--- config.mk ---
export PLATFORM = ihp-sg13g2
export DESIGN_NAME = clock_time_setter_flat
export DESIGN_NICKNAME = d
export VERILOG_FILES = /design/src/rtl/clock_pkg.sv /design/src/rtl/clock_time_setter_if.sv /design/src/rtl/button_debouncer.sv /design/src/rtl/clock_time_setter.sv /design/src/flat_wrapper.sv
export SDC_FILE = /design/constraint.sdc
export NUM_CORES = 1
export LEC_CHECK = 0
export ABC_AREA = 1
export BUFFER_PORTS_ARGS = -buffer_cell sg13g2_buf_2
export CORE_ASPECT_RATIO = 1.1
export CORE_MARGIN = 24
export CORE_UTILIZATION = 60
export DETAILED_ROUTE_END_ITERATION = 8
export GPL_ROUTABILITY_DRIVEN = 0
export PLACE_DENSITY = 0.83
export RECOVER_POWER = 25
export SYNTH_ARGS = -nofsm -noshare
export SYNTH_HDL_FRONTEND = slang
export SYNTH_SLANG_ARGS = --single-unit
--- constraint.sdc ---
create_clock -name clk -period 6.6 [get_ports clk]
set_input_delay 1.32 -clock clk [delete_from_list [all_inputs] [get_ports clk]]
set_output_delay 1.32 -clock clk [all_outputs]
set_load 0.02 [all_outputs]
--- src/rtl/clock_pkg.sv ---
// Shared clock definitions: field widths, field limits and edit FSM encoding.
package clock_pkg;

    localparam int unsigned HOUR_W = 5;
    localparam int unsigned MIN_W  = 6;
    localparam int unsigned SEC_W  = 6;

    localparam logic [HOUR_W-1:0] MAX_HOUR = 5'd23;
    localparam logic [MIN_W-1:0]  MAX_MIN  = 6'd59;
    localparam logic [SEC_W-1:0]  MAX_SEC  = 6'd59;

    // Edit FSM encoding
    localparam logic [1:0] StIdle  = 2'd0;
    localparam logic [1:0] StEditH = 2'd1;
    localparam logic [1:0] StEditM = 2'd2;
    localparam logic [1:0] StEditS = 2'd3;

    // Blink mask {hour,min,sec}: only the field being edited follows the phase.
    function automatic logic [2:0] field_mask(input logic [1:0] st, input logic phase);
        logic [2:0] m;
        m = 3'b000;
        unique case (st)
            StEditH: m = {phase, 2'b00};
            StEditM: m = {1'b0, phase, 1'b0};
            StEditS: m = {2'b00, phase};
            default: m = 3'b000;
        endcase
        return m;
    endfunction

endpackage

--- src/rtl/clock_time_setter_if.sv ---
// Panel/counter side signals of the time setter.
interface clock_time_setter_if;
    import clock_pkg::*;

    logic                btn_mode;
    logic                btn_inc;
    logic [HOUR_W-1:0]   cur_hour;
    logic [MIN_W-1:0]    cur_min;
    logic [SEC_W-1:0]    cur_sec;
    logic [HOUR_W-1:0]   set_hour;
    logic [MIN_W-1:0]    set_min;
    logic [SEC_W-1:0]    set_sec;
    logic                load;
    logic                editing;
    logic [2:0]          blink_mask;

    modport master (
        output btn_mode, btn_inc, cur_hour, cur_min, cur_sec,
        input  set_hour, set_min, set_sec, load, editing, blink_mask
    );

    modport slave (
        input  btn_mode, btn_inc, cur_hour, cur_min, cur_sec,
        output set_hour, set_min, set_sec, load, editing, blink_mask
    );

endinterface

--- src/rtl/button_debouncer.sv ---
// Synchronises and debounces one active-low push-button; one pulse per press.
module button_debouncer #(
    parameter int unsigned DEBOUNCE_CYCLES = 500_000
) (
    input  logic clk,
    input  logic reset,
    input  logic btn_n,
    output logic pressed_level,
    output logic press_pulse
);

    localparam int unsigned CntW = (DEBOUNCE_CYCLES > 1) ? $clog2(DEBOUNCE_CYCLES) : 1;

    logic [1:0]      sync_q;
    logic [CntW-1:0] cnt_q, cnt_d;
    logic            level_q, level_d;
    logic            pulse_q;
    logic            sample_pressed;

    assign sample_pressed = ~sync_q[1];

    // Two-flop synchroniser, reset to the released level.
    always_ff @(posedge clk or negedge reset) begin
        if (!reset) sync_q <= 2'b11;
        else        sync_q <= {sync_q[0], btn_n};
    end

    // Count consecutive samples that disagree with the level; a matching sample restarts.
    always_comb begin
        level_d = level_q;
        cnt_d   = '0;
        if (sample_pressed != level_q) begin
            if (cnt_q == CntW'(DEBOUNCE_CYCLES - 1)) level_d = sample_pressed;
            else                                     cnt_d   = cnt_q + 1'b1;
        end
    end

    // Debounced level and released->pressed pulse.
    always_ff @(posedge clk or negedge reset) begin
        if (!reset) begin
            cnt_q   <= '0;
            level_q <= 1'b0;
            pulse_q <= 1'b0;
        end else begin
            cnt_q   <= cnt_d;
            level_q <= level_d;
            pulse_q <= level_d & ~level_q;
        end
    end

    assign pressed_level = level_q;
    assign press_pulse   = pulse_q;

endmodule

--- src/rtl/clock_time_setter.sv ---
// Front-panel time entry: walks hour/minute/second edit fields and commits with a load strobe.
module clock_time_setter import clock_pkg::*; #(
    parameter int unsigned DEBOUNCE_CYCLES   = 500_000,
    parameter int unsigned TIMEOUT_CYCLES    = 1_500_000_000,
    parameter int unsigned BLINK_HALF_CYCLES = 12_500_000
) (
    input  logic                 clk,
    input  logic                 reset,
    clock_time_setter_if.slave   bus
);

    localparam int unsigned TmoW = (TIMEOUT_CYCLES > 1) ? $clog2(TIMEOUT_CYCLES) : 1;
    localparam int unsigned BlkW = (BLINK_HALF_CYCLES > 1) ? $clog2(BLINK_HALF_CYCLES) : 1;

    logic mode_ev, inc_ev, mode_lvl, inc_lvl, any_ev, timeout;
    logic unused_levels;

    logic [1:0]        state_q, state_d;
    logic [HOUR_W-1:0] hour_q, hour_d;
    logic [MIN_W-1:0]  min_q, min_d;
    logic [SEC_W-1:0]  sec_q, sec_d;
    logic              load_q, load_d;
    logic              editing_q, editing_d;
    logic [2:0]        mask_q, mask_d;
    logic [TmoW-1:0]   tmo_q, tmo_d;
    logic [BlkW-1:0]   blk_q, blk_d;
    logic              phase_q, phase_d;

    button_debouncer #(.DEBOUNCE_CYCLES(DEBOUNCE_CYCLES)) u_mode_db (
        .clk           (clk),
        .reset         (reset),
        .btn_n         (bus.btn_mode),
        .pressed_level (mode_lvl),
        .press_pulse   (mode_ev)
    );

    button_debouncer #(.DEBOUNCE_CYCLES(DEBOUNCE_CYCLES)) u_inc_db (
        .clk           (clk),
        .reset         (reset),
        .btn_n         (bus.btn_inc),
        .pressed_level (inc_lvl),
        .press_pulse   (inc_ev)
    );

    assign unused_levels = mode_lvl ^ inc_lvl;
    assign any_ev        = mode_ev | inc_ev;
    assign timeout       = (state_q != StIdle) && (tmo_q == TmoW'(TIMEOUT_CYCLES - 1));

    // Edit FSM and shadow fields; mode outranks inc, timeout abandons without load.
    always_comb begin
        state_d = state_q;
        hour_d  = hour_q;
        min_d   = min_q;
        sec_d   = sec_q;
        load_d  = 1'b0;
        if (timeout) begin
            state_d = StIdle;
        end else begin
            case (state_q)
                StIdle: begin
                    if (mode_ev) begin
                        state_d = StEditH;
                        hour_d  = bus.cur_hour;
                        min_d   = bus.cur_min;
                        sec_d   = bus.cur_sec;
                    end
                end
                StEditH: begin
                    if (mode_ev)     state_d = StEditM;
                    else if (inc_ev) hour_d  = (hour_q == MAX_HOUR) ? '0 : hour_q + 1'b1;
                end
                StEditM: begin
                    if (mode_ev)     state_d = StEditS;
                    else if (inc_ev) min_d   = (min_q == MAX_MIN) ? '0 : min_q + 1'b1;
                end
                default: begin
                    if (mode_ev) begin
                        state_d = StIdle;
                        load_d  = 1'b1;
                    end else if (inc_ev) begin
                        sec_d = (sec_q == MAX_SEC) ? '0 : sec_q + 1'b1;
                    end
                end
            endcase
        end
    end

    // Idle timer and blink phase; both restart on any press so the edit shows at once.
    always_comb begin
        tmo_d = (state_q == StIdle || any_ev) ? '0 : tmo_q + 1'b1;
        blk_d   = blk_q + 1'b1;
        phase_d = phase_q;
        if (any_ev) begin
            blk_d   = '0;
            phase_d = 1'b0;
        end else if (blk_q == BlkW'(BLINK_HALF_CYCLES - 1)) begin
            blk_d   = '0;
            phase_d = ~phase_q;
        end
        editing_d = (state_d != StIdle);
        mask_d    = field_mask(state_d, phase_d);
    end

    // State, shadow and registered outputs.
    always_ff @(posedge clk or negedge reset) begin
        if (!reset) begin
            state_q   <= StIdle;
            hour_q    <= '0;
            min_q     <= '0;
            sec_q     <= '0;
            load_q    <= 1'b0;
            editing_q <= 1'b0;
            mask_q    <= 3'b000;
            tmo_q     <= '0;
            blk_q     <= '0;
            phase_q   <= 1'b0;
        end else begin
            state_q   <= state_d;
            hour_q    <= hour_d;
            min_q     <= min_d;
            sec_q     <= sec_d;
            load_q    <= load_d;
            editing_q <= editing_d;
            mask_q    <= mask_d;
            tmo_q     <= tmo_d;
            blk_q     <= blk_d;
            phase_q   <= phase_d;
        end
    end

    assign bus.set_hour   = hour_q;
    assign bus.set_min    = min_q;
    assign bus.set_sec    = sec_q;
    assign bus.load       = load_q;
    assign bus.editing    = editing_q;
    assign bus.blink_mask = mask_q;

endmodule

--- src/flat_wrapper.sv ---
// flat-port wrapper written by rule: the top's interface ports become plain ports
module clock_time_setter_flat import clock_pkg::*;
#(
    parameter int unsigned DEBOUNCE_CYCLES   = 500_000,
    parameter int unsigned TIMEOUT_CYCLES    = 1_500_000_000,
    parameter int unsigned BLINK_HALF_CYCLES = 12_500_000
)
  (clk, reset, bus_btn_mode, bus_btn_inc, bus_cur_hour, bus_cur_min, bus_cur_sec, bus_set_hour, bus_set_min, bus_set_sec, bus_load, bus_editing, bus_blink_mask);
  clock_time_setter_if bus_i ();
  input  logic clk;
  input  logic reset;
  input wire logic [$bits(bus_i.btn_mode)-1:0] bus_btn_mode;
  input wire logic [$bits(bus_i.btn_inc)-1:0] bus_btn_inc;
  input wire logic [$bits(bus_i.cur_hour)-1:0] bus_cur_hour;
  input wire logic [$bits(bus_i.cur_min)-1:0] bus_cur_min;
  input wire logic [$bits(bus_i.cur_sec)-1:0] bus_cur_sec;
  output wire logic [$bits(bus_i.set_hour)-1:0] bus_set_hour;
  output wire logic [$bits(bus_i.set_min)-1:0] bus_set_min;
  output wire logic [$bits(bus_i.set_sec)-1:0] bus_set_sec;
  output wire logic [$bits(bus_i.load)-1:0] bus_load;
  output wire logic [$bits(bus_i.editing)-1:0] bus_editing;
  output wire logic [$bits(bus_i.blink_mask)-1:0] bus_blink_mask;
  assign bus_i.btn_mode = bus_btn_mode;
  assign bus_i.btn_inc = bus_btn_inc;
  assign bus_i.cur_hour = bus_cur_hour;
  assign bus_i.cur_min = bus_cur_min;
  assign bus_i.cur_sec = bus_cur_sec;
  assign bus_set_hour = bus_i.set_hour;
  assign bus_set_min = bus_i.set_min;
  assign bus_set_sec = bus_i.set_sec;
  assign bus_load = bus_i.load;
  assign bus_editing = bus_i.editing;
  assign bus_blink_mask = bus_i.blink_mask;
  clock_time_setter #(.DEBOUNCE_CYCLES(DEBOUNCE_CYCLES), .TIMEOUT_CYCLES(TIMEOUT_CYCLES), .BLINK_HALF_CYCLES(BLINK_HALF_CYCLES)) u_core (.clk(clk), .reset(reset), .bus(bus_i));
endmodule
==> flow_metrics.env, run 1 <==
export IMPL_intPower_mw=1.39
export IMPL_cpLargestDelayFamily="simple AND/OR/NAND/NOR gates"
export IMPL_rsz0062_at_grt="no"
export IMPL_synth_top_area_share_pct=58.0
export IMPL_route_detailed_drc=0
export IMPL_postLayoutCoreUtil_pct=69.7
export IMPL_tap_cells=0
export IMPL_power_frac_clock_pct=35.4
export IMPL_netlist_area_sq_um=10600
export IMPL_synth_seq_cells=126
export IMPL_grt_pass1_wl_mm=28.0
export IMPL_finalSetupTns_ns=0
export IMPL_violations="fanout limit"
export IMPL_finalSetupViolations=0
export IMPL_syn_to_final_growth_pct=13.0
export IMPL_clk_latency_ns=0.42
export IMPL_fin_crit_sh_pct=40.3
export IMPL_fmax_ghz=0.376
export IMPL_drv_cap=0
export IMPL_wire_per_inst_um=21.2
export IMPL_switching_power_mw=0.228
export IMPL_antennaDiodeCount=0
export IMPL_via_per_inst=6.02
export IMPL_nFillCells=764
export IMPL_p_seq_share_pct=63.2
export IMPL_drt_iter0_markers=271
export IMPL_grt_max_degree=17
export IMPL_drv_slew=0
export IMPL_slowest_delay_ns=0.28
export IMPL_grt_total_usage_pct=7.00
export IMPL_critPathBufInv=0
export IMPL_nets=819
export IMPL_io_pins=43
export IMPL_drtAntennaViolNets=0
export IMPL_peakVddDrop_mv=2.87
export IMPL_cp_arrival_ns=2.96
export IMPL_placed_area_sq_um=11200
export IMPL_fin_crit_ns=2.66
export IMPL_outcome="complete, but fails checks"
export IMPL_p_leak_nw=397
export IMPL_drv_fanout=1
export IMPL_postCtsSetupRepairBufs=0
export IMPL_die_h_um=188
export IMPL_htree_levels=5
export IMPL_crit_fanout=4
export IMPL_start_util_pct=61.7
export IMPL_cp_end_kind="register"
export IMPL_grt_pass1_vias=4797
export IMPL_power_density_nw_per_um2=134
export IMPL_hold_class="register to register"
export IMPL_routed_wl_mm=16.9
export IMPL_netSwitchingFraction_pct=14.1
export IMPL_avgSynthCellArea_sq_um=15.6
export IMPL_p_comb_share_pct=1.4
export IMPL_worstMarginPinSlew_ns=0.306
export IMPL_antenna_found_initial=0
export IMPL_gr_total_overflow=0
export IMPL_hold_viol=0
export IMPL_syn_inst=684
export IMPL_cp_slowest_cell="nand4_1"
export IMPL_yosysWarningCount=1
export IMPL_cts_buffers=49
export IMPL_portBuffers=42
export IMPL_synth_top_area_cell="dfrbpq_1"
export IMPL_vias=4805
export IMPL_drive_above_1_share_pct=12.8
export IMPL_coreArea_sq_um=17200
export IMPL_ys_seq_area_share_pct=58.0
export IMPL_hpwl_mm=12.8
export IMPL_synth_distinct_cells=22
export IMPL_syn_nets=705
export IMPL_clk_path_buf_depth=3
export IMPL_first_pass_iters=6
export IMPL_design_area_sq_um=12000
export IMPL_die_w_um=175
export IMPL_postCtsHoldBufs=0
export IMPL_row_count=36
export IMPL_cp_required_ns=6.90
export IMPL_clk_root_buffer_cell="buf_4"
export IMPL_p_total_mw=1.62
export IMPL_die_area_sq_um=32800
export IMPL_maxSlewHeadroom_pct=87.8
export IMPL_cts_resized=0
export IMPL_skew_ns=0.00736
export IMPL_cts_sinks=126
export IMPL_crit_type="register to register"
export IMPL_cpMostUsedCell="nand4_1"
export IMPL_cts_tree="built"
export IMPL_synth_area_leaders="dfrbpq_1 (58%), nor2_1 (8.2%), nor3_1 (7.4%)"
export IMPL_cts_clk_slew_worst_paths_ns=0.04
export IMPL_startpoint_type="register"
export IMPL_crit_chain="nand3_1 -> nor3_1 -> nand4_1 -> nor3_2 -> nand4_1 -> nor3_2 -> nand4_1 -> nor3_2 -> nand4_1 -> nor2_2 -> nand2_2 -> nor2_1 -> o21ai_1 -> nor2b_1"
[metal layers]
layer | part of all wire [%] | up-vias | track usage (%) | routed length (um)
Metal1 | - | 2516 | - | -
Metal2 | 57 | 2194 | 18.7 | 9570
Metal3 | 40 | 95 | 10.2 | 6760
Metal4 | 3.3 | 0 | 0.107 | 564
Metal5 | 0 | - | 0 | 0
[power by group through the flow]
| stage | clock network [mW] | registers [mW] | logic (mW) |
|---|---|---|---|
| 2_1_floorplan | 0 | 1.03 | 0.00543 |
| 3_3_place_gp | 0 | 1.03 | 0.0219 |
| 3_5_place_dp | 0 | 1.03 | 0.0229 |
| 4_1_cts | 0.577 | 1.02 | 0.0230 |
| 5_1_grt | 0.619 | 1.02 | 0.0250 |
| 6_report | 0.572 | 1.02 | 0.0226 |
[registers in the layout, summed over array words and instances, names as in the netlist]
signal / cells
u_core.tmo_q: 31
u_core.blk_q: 24
u_core.u_inc_db.cnt_q: 19
u_core.u_mode_db.cnt_q: 19
u_core.bus.set_min: 6
u_core.bus.set_sec: 6
u_core.bus.set_hour: 5
u_core.bus.blink_mask: 3
u_core.state_q: 2
u_core.u_inc_db.sync_q: 2
u_core.u_mode_db.sync_q: 2
u_core.bus.editing: 1
u_core.bus.load: 1
u_core.phase_q: 1
u_core.u_inc_db.press_pulse: 1
u_core.u_inc_db.pressed_level: 1
u_core.u_mode_db.press_pulse: 1
u_core.u_mode_db.pressed_level: 1
[worst reg2reg max path, delay by kind of cell (launching register included)]
family | cells | stage delay, ns
compound gates | 1 | 0.08
flops | 1 | 0.21
simple gates | 13 | 2.26
[through the flow]
step	hold WS [ns]	instances	worst slack, ns
2_1_floorplan	0.184	684	4.48
3_3_place_gp	0.186	747	4.22
3_5_place_dp	0.192	747	4.08
4_1_cts	0.195	798	4.01
5_1_grt	0.196	798	3.60
6_report	0.194	798	3.94
[final cells by class]
cell class / instances / area [sq um] / share of cell area (%)
clock buffers: 49 / 856 / 7.13
clock inverters: 2 / 10.9 / 0.0906
inverters: 105 / 572 / 4.76
multi-input cells: 441 / 3790 / 31.5
flip-flops and latches: 126 / 6170 / 51.4
repair buffers: 75 / 617 / 5.13
[worst paths after layout]
check                                                     from                             endpoint  slack [ns]  cells past startpoint
max                                  u_core.tmo_q[0]$_DFF_PN0_           u_core.tmo_q[29]$_DFF_PN0_        3.94                     14
min                        u_core.u_inc_db.sync_q[0]$_DFF_PN1_  u_core.u_inc_db.sync_q[1]$_DFF_PN1_        0.19                      0
max reg2reg                          u_core.tmo_q[0]$_DFF_PN0_           u_core.tmo_q[29]$_DFF_PN0_        3.94                     14
min reg2reg                u_core.u_inc_db.sync_q[0]$_DFF_PN1_  u_core.u_inc_db.sync_q[1]$_DFF_PN1_        0.19                      0
max in group asynchronous                                reset           u_core.blk_q[10]$_DFF_PN0_        4.58                      5
min in group asynchronous                                reset  u_core.u_inc_db.sync_q[0]$_DFF_PN1_        1.13                      1
[cells in the mapped netlist]
cell type / number
nor2_2: 3
and2_1: 3
nand4_1: 10
a21o_1: 4
dfrbpq_1: 126
a22oi_1: 9
buf_1: 12
xor2_1: 2
inv_1: 105
xnor2_1: 7
nand2_2: 3
nand3_1: 14
nand2b_1: 5
nor3_2: 6
nor2b_1: 20
o21ai_1: 22
nand2_1: 91
a21oi_1: 20
nor3_1: 87
nor2_1: 120
nor2b_2: 5
nor4_1: 10
[cell usage in the layout (no fill, tap or decap), drive strengths merged]
cell type,netlist,routed
dfrbpq,126,126
buf,12,124
nor2,123,123
inv,105,107
nand2,94,94
nor3,93,93
nor2b,25,25
o21ai,22,22
a21oi,20,20
nand3,14,14
nand4,10,10
nor4,10,10
a22oi,9,9
xnor2,7,7
nand2b,5,5
a21o,4,4
and2,3,3
xor2,2,2
[cell families (layout without fill, tap and decap cells)]
logic type	count (synthesis)	in the layout	synth area share [%]
buffers and inverters	117	231	6.19
AOI/OAI and AO/OA	55	55	4.98
xor gates and xnor gates	9	9	1.23
and+or+nand+nor	377	377	29.6
DFF	126	126	58.0
(Power assumes the default switching activity.)
==> inputs of run 2 (changes only) <==
- CORE_UTILIZATION: 60 -> 59
- PLACE_DENSITY: 0.83 -> 0.81
- clock period: 6.6 -> 2.7 ns (I/O delays scaled with it)
==> flow_metrics.env, run 2 (synthesis results as in run 1) <==
export IMPL_cp_slowest_cell="nand4_1"
export IMPL_power_density_nw_per_um2=328
export IMPL_startpoint_type="register"
export IMPL_cp_end_kind="register"
export IMPL_htree_levels=5
export IMPL_final_common_cell="dfrbpq_1"
export IMPL_drv_fanout=1
export IMPL_die_h_um=189
export IMPL_finalSetupViolations=0
export IMPL_worstMarginPinSlew_ns=0.241
export IMPL_antenna_found_initial=0
export IMPL_slowest_delay_ns=0.22
export IMPL_die_area_sq_um=33200
export IMPL_nets=823
export IMPL_dp_cells=747
export IMPL_grt_max_degree=17
export IMPL_skew_ns=0.00973
export IMPL_largest_reg_flops=31
export IMPL_largest_register="u_core.tmo_q"
export IMPL_wire_per_inst_um=21.2
export IMPL_cp_required_ns=3.01
export IMPL_cp_arrival_ns=2.79
export IMPL_peakVddDrop_mv=4.21
export IMPL_grt_pass1_wl_mm=28.6
export IMPL_cts_buffers=49
export IMPL_cts_sinks=126
export IMPL_final_cell_mix="dfrbpq_1 (126), nor2_1 (120), inv_1 (107)"
export IMPL_outcome="complete, but fails checks"
export IMPL_route_detailed_drc=0
export IMPL_hold_viol=0
export IMPL_drtAntennaViolNets=0
export IMPL_p_leak_nw=398
export IMPL_maxSlewHeadroom_pct=90.4
export IMPL_gr_total_overflow=0
export IMPL_vias=4826
export IMPL_placed_area_sq_um=11200
export IMPL_reg2reg_depth=15
export IMPL_cpMostUsedCell="nor3_2"
export IMPL_min_path_cells=0
export IMPL_via_per_inst=6.02
export IMPL_hpwl_mm=12.6
export IMPL_fin_crit_sh_pct=92.0
export IMPL_routed_wl_mm=17.0
export IMPL_start_util_pct=61.2
export IMPL_hold_class="register to register"
export IMPL_wl_metal3_mm=6.97
export IMPL_postLayoutCoreUtil_pct=69.5
export IMPL_drv_slew=0
export IMPL_portBuffers=42
export IMPL_clk_root_buffer_cell="buf_4"
export IMPL_clk_path_buf_depth=3
export IMPL_row_count=36
export IMPL_grt_pass1_vias=4910
export IMPL_stdcell_count=802
export IMPL_hold_slack_ns=0.191
export IMPL_cts_tree="built"
export IMPL_cts_clk_slew_worst_paths_ns=0.04
export IMPL_first_pass_iters=4
export IMPL_drive_above_1_share_pct=13.8
export IMPL_reg_top3="u_core.tmo_q: 31 flops, u_core.blk_q: 24 flops"
export IMPL_drv_cap=0
export IMPL_tap_cells=0
export IMPL_wl_metal2_mm=9.51
export IMPL_antennaDiodeCount=0
export IMPL_violations="fanout limit"
export IMPL_clk_latency_ns=0.43
export IMPL_design_area_sq_um=12100
export IMPL_crit_type="register to register"
export IMPL_fin_crit_ns=2.48
export IMPL_drt_iter0_markers=260
export IMPL_coreArea_sq_um=17400
export IMPL_io_pins=43
export IMPL_fmax_ghz=0.402
export IMPL_wl_metal4_um=510
export IMPL_crit_chain="nand3_1 -> nor3_2 -> nand4_1 -> nor3_2 -> nand4_1 -> nor3_2 -> nand4_1 -> nor3_2 -> nand4_1 -> buf_2 -> buf_1 -> nor3_2 -> nand3_1 -> nand2_1 -> nor2b_2"
export IMPL_syn_to_final_growth_pct=13.5
export IMPL_crit_fanout=4
export IMPL_grt_total_usage_pct=7.21
export IMPL_die_w_um=176
==> run 2: final timing paths <==
kind | from | end | slack [ns]
setup / recovery | u_core.tmo_q[0]$_DFF_PN0_ | u_core.tmo_q[30]$_DFF_PN0_ | 0.22
hold / removal | u_core.u_mode_db.sync_q[0]$_DFF_PN1_ | u_core.u_mode_db.sync_q[1]$_DFF_PN1_ | 0.19
setup reg to reg | u_core.tmo_q[0]$_DFF_PN0_ | u_core.tmo_q[30]$_DFF_PN0_ | 0.22
hold reg to reg | u_core.u_mode_db.sync_q[0]$_DFF_PN1_ | u_core.u_mode_db.sync_q[1]$_DFF_PN1_ | 0.19
max in group asynchronous | reset | u_core.bus.set_min[2]$_DFFE_PN0P_ | 1.56
min in group asynchronous | reset | u_core.state_q[1]$_DFF_PN0_ | 0.45
==> run 2: timing repair <==
| action | CTS | global route |
|---|---|---|
| setup endpoints to repair | 0 | 6 |
| hold buffers | 0 | 0 |
| setup buffers | 0 | 4 |
| resized for setup | 0 | 3 |
==> run 2: critical path: cells and delay by family (launching register included) <==
family / cells / cell delay [ns]
DFF: 1 / 0.21
and+or+nand+nor: 13 / 1.97
buffers and inverters: 2 / 0.20
==> run 2: metal layers <==
layer	share of wire [%]	GRT usage (%)	vias to the layer above
Metal1	-	-	2536
Metal2	56	18.9	2193
Metal3	41	10.8	97
Metal4	3.0	0.0803	0
Metal5	0	0	-
==> run 2: report_power, final <==
group	switching, mW	internal (mW)
Sequential	0.00309	2.49
Clock	0.529	0.881
Combinational	0.0377	0.0177
Total	0.569	3.39
==> run 2: layout make-up <==
cell class	instances	area, sq um
clock buffers	49	856
clock inverters	2	10.9
fillers	780	5300
inverters	105	572
multi-input cells	441	3820
flip-flops and latches	126	6170
repair buffers	79	650
==> run 2: stage by stage <==
step / TNS, ns / total power, mW / setup slack (ns)
3_5_place_dp: 0 / 2.58 / 0.201
3_3_place_gp: 0 / 2.57 / 0.387
2_1_floorplan: 0 / 2.53 / 0.579
6_report: 0 / 3.96 / 0.215
5_1_grt: -0.0196 / 4.08 / -0.0114
4_1_cts: 0 / 3.98 / 0.197
==> inputs of run 3 (changes only) <==
- CORE_UTILIZATION: 59 -> 50
- PLACE_DENSITY: 0.81 -> 0.71
==> flow_metrics.env, run 3 (synthesis results as in run 1) <==
export IMPL_peakVddDrop_mv=6.28
export IMPL_final_common_cell="dfrbpq_1"
export IMPL_hold_viol=0
export IMPL_rsz0062_at_grt="no"
export IMPL_cp_arrival_ns=2.67
export IMPL_seq_area_sq_um=6170
export IMPL_setup_slack_ns=0.276
export IMPL_die_w_um=187
export IMPL_wl_metal4_um=446
export IMPL_clk_root_buffer_cell="buf_8"
export IMPL_crit_fanout=4
export IMPL_endpoint="u_core.tmo_q[30]$_DFF_PN0_"
export IMPL_multi_input_area_sq_um=3810
export IMPL_final_cell_mix="dfrbpq_1 (126), nor2_1 (120), inv_1 (107)"
export IMPL_cts_buffers=49
export IMPL_fin_crit_sh_pct=89.8
export IMPL_crit_chain="nand3_1 -> nor3_2 -> nand4_1 -> nor3_2 -> nand4_1 -> nor3_2 -> nand4_1 -> nor3_2 -> nand4_1 -> buf_4 -> nor3_2 -> nand3_1 -> nand2_1 -> nor2b_2"
export IMPL_clk_path_buf_depth=3
export IMPL_drv_fanout=1
export IMPL_first_pass_iters=4
export IMPL_postCtsHoldBufs=0
export IMPL_worstMarginPinSlew_ns=0.248
export IMPL_cts_sinks=126
export IMPL_cp_required_ns=2.94
export IMPL_hpwl_mm=12.3
export IMPL_fin_crit_ns=2.42
export IMPL_postLayoutCoreUtil_pct=62.2
export IMPL_coreArea_sq_um=20500
export IMPL_route_detailed_drc=0
export IMPL_cpMostUsedCell="nor3_2"
export IMPL_tap_cells=0
export IMPL_antennaDiodeCount=0
export IMPL_via_per_inst=5.84
export IMPL_violations="fanout limit"
export IMPL_grt_max_degree=17
export IMPL_wl_metal2_mm=9.35
export IMPL_reg2reg_depth=14
export IMPL_crit_type="register to register"
export IMPL_cts_tree="built"
export IMPL_start_util_pct=52.0
export IMPL_crit_start="u_core.tmo_q[0]$_DFF_PN0_"
export IMPL_design_area_sq_um=12700
export IMPL_hold_slack_ns=0.190
export IMPL_row_count=39
export IMPL_p_total_mw=5.00
export IMPL_gr_total_overflow=0
export IMPL_drtAntennaViolNets=0
export IMPL_reg2reg_from="u_core.tmo_q[0]$_DFF_PN0_"
export IMPL_rrSetupSlack_ns=0.28
export IMPL_syn_to_final_growth_pct=19.5
export IMPL_maxSlewHeadroom_pct=90.1
export IMPL_grt_total_usage_pct=6.16
export IMPL_antenna_found_initial=0
export IMPL_outcome="complete, but fails checks"
export IMPL_skew_ns=0.00541
export IMPL_vias=4672
export IMPL_dp_cells=746
export IMPL_startpoint_type="register"
export IMPL_drv_cap=0
export IMPL_drv_slew=0
export IMPL_cts_clk_slew_worst_paths_ns=0.02
export IMPL_nets=821
export IMPL_fmax_ghz=0.413
export IMPL_largest_register="u_core.tmo_q"
export IMPL_finalSetupViolations=0
export IMPL_largest_reg_flops=31
export IMPL_portBuffers=42
export IMPL_routed_wl_mm=16.7
export IMPL_r2r_end="u_core.tmo_q[30]$_DFF_PN0_"
export IMPL_io_pins=43
export IMPL_grt_pass1_vias=4709
export IMPL_grt_pass1_wl_mm=27.5
export IMPL_hold_class="register to register"
export IMPL_cp_end_kind="register"
export IMPL_power_density_nw_per_um2=393
export IMPL_htree_levels=5
export IMPL_slowest_delay_ns=0.22
export IMPL_wl_metal3_mm=6.94
export IMPL_die_h_um=201
export IMPL_stdcell_count=800
export IMPL_reg_top3="u_core.tmo_q: 31 flops, u_core.blk_q: 24 flops"
export IMPL_drive_above_1_share_pct=13.8
export IMPL_die_area_sq_um=37600
export IMPL_drt_iter0_markers=187
export IMPL_placed_area_sq_um=11200
export IMPL_p_leak_nw=564
export IMPL_wire_per_inst_um=20.9
export IMPL_finalSetupTns_ns=0
export IMPL_clk_latency_ns=0.36
export IMPL_cp_slowest_cell="nand4_1"
export IMPL_nFillCells=1028
export IMPL_pre_cts_ws_ns=0.187
run 3: power by group:
| group | total, mW | internal, mW | switching (mW) |
|---|---|---|---|
| clock network | 2.44 | 1.75 | 0.685 |
| logic | 0.0545 | 0.0175 | 0.0369 |
| registers | 2.50 | 2.50 | 0.00311 |
| total | 5.00 | 4.27 | 0.725 |
run 3: worst min path at each step:
stage	startpoint	endpoint	slack (ns)	depth (start not counted)
final	u_core.u_mode_db.sync_q[0]$_DFF_PN1_	u_core.u_mode_db.sync_q[1]$_DFF_PN1_	0.19	0
after global routing	u_core.u_mode_db.sync_q[0]$_DFF_PN1_	u_core.u_mode_db.sync_q[1]$_DFF_PN1_	0.20	0
after CTS	u_core.u_mode_db.sync_q[0]$_DFF_PN1_	u_core.u_mode_db.sync_q[1]$_DFF_PN1_	0.19	0
after detailed placement	u_core.u_mode_db.sync_q[0]$_DFF_PN1_	u_core.u_mode_db.sync_q[1]$_DFF_PN1_	0.19	0
after global placement	u_core.u_mode_db.sync_q[0]$_DFF_PN1_	u_core.u_mode_db.sync_q[1]$_DFF_PN1_	0.19	0
after floorplan	u_core.u_inc_db.sync_q[0]$_DFF_PN1_	u_core.u_inc_db.sync_q[1]$_DFF_PN1_	0.18	0
run 3: critical path: cells and delay by family (launching register included):
kind	cells	cell delay (ns)
flip-flops	1	0.21
AND/OR/NAND/NOR	13	1.98
buffers and inverters	1	0.11
run 3: layout make-up:
cell class	instances	share of cell area, %
clock buffers	49	11.8
clock inverters	2	0.0856
inverters	105	4.50
multi-input cells	441	30.0
flip-flops and latches	126	48.6
repair buffers	77	5.04
run 3: what timing repair did:
action	4_1_cts	5_1_grt
setup buffers	0	3
endpoints found under the setup margin	0	5
resized for setup	0	2
hold endpoints to repair	0	0
run 3: routing by layer:
metal	part of all wire, %	up-vias	track usage (%)
Metal1	-	2534	-
Metal2	56	2049	16.3
Metal3	41	89	9.02
Metal4	2.7	0	0.120
Metal5	0	-	0
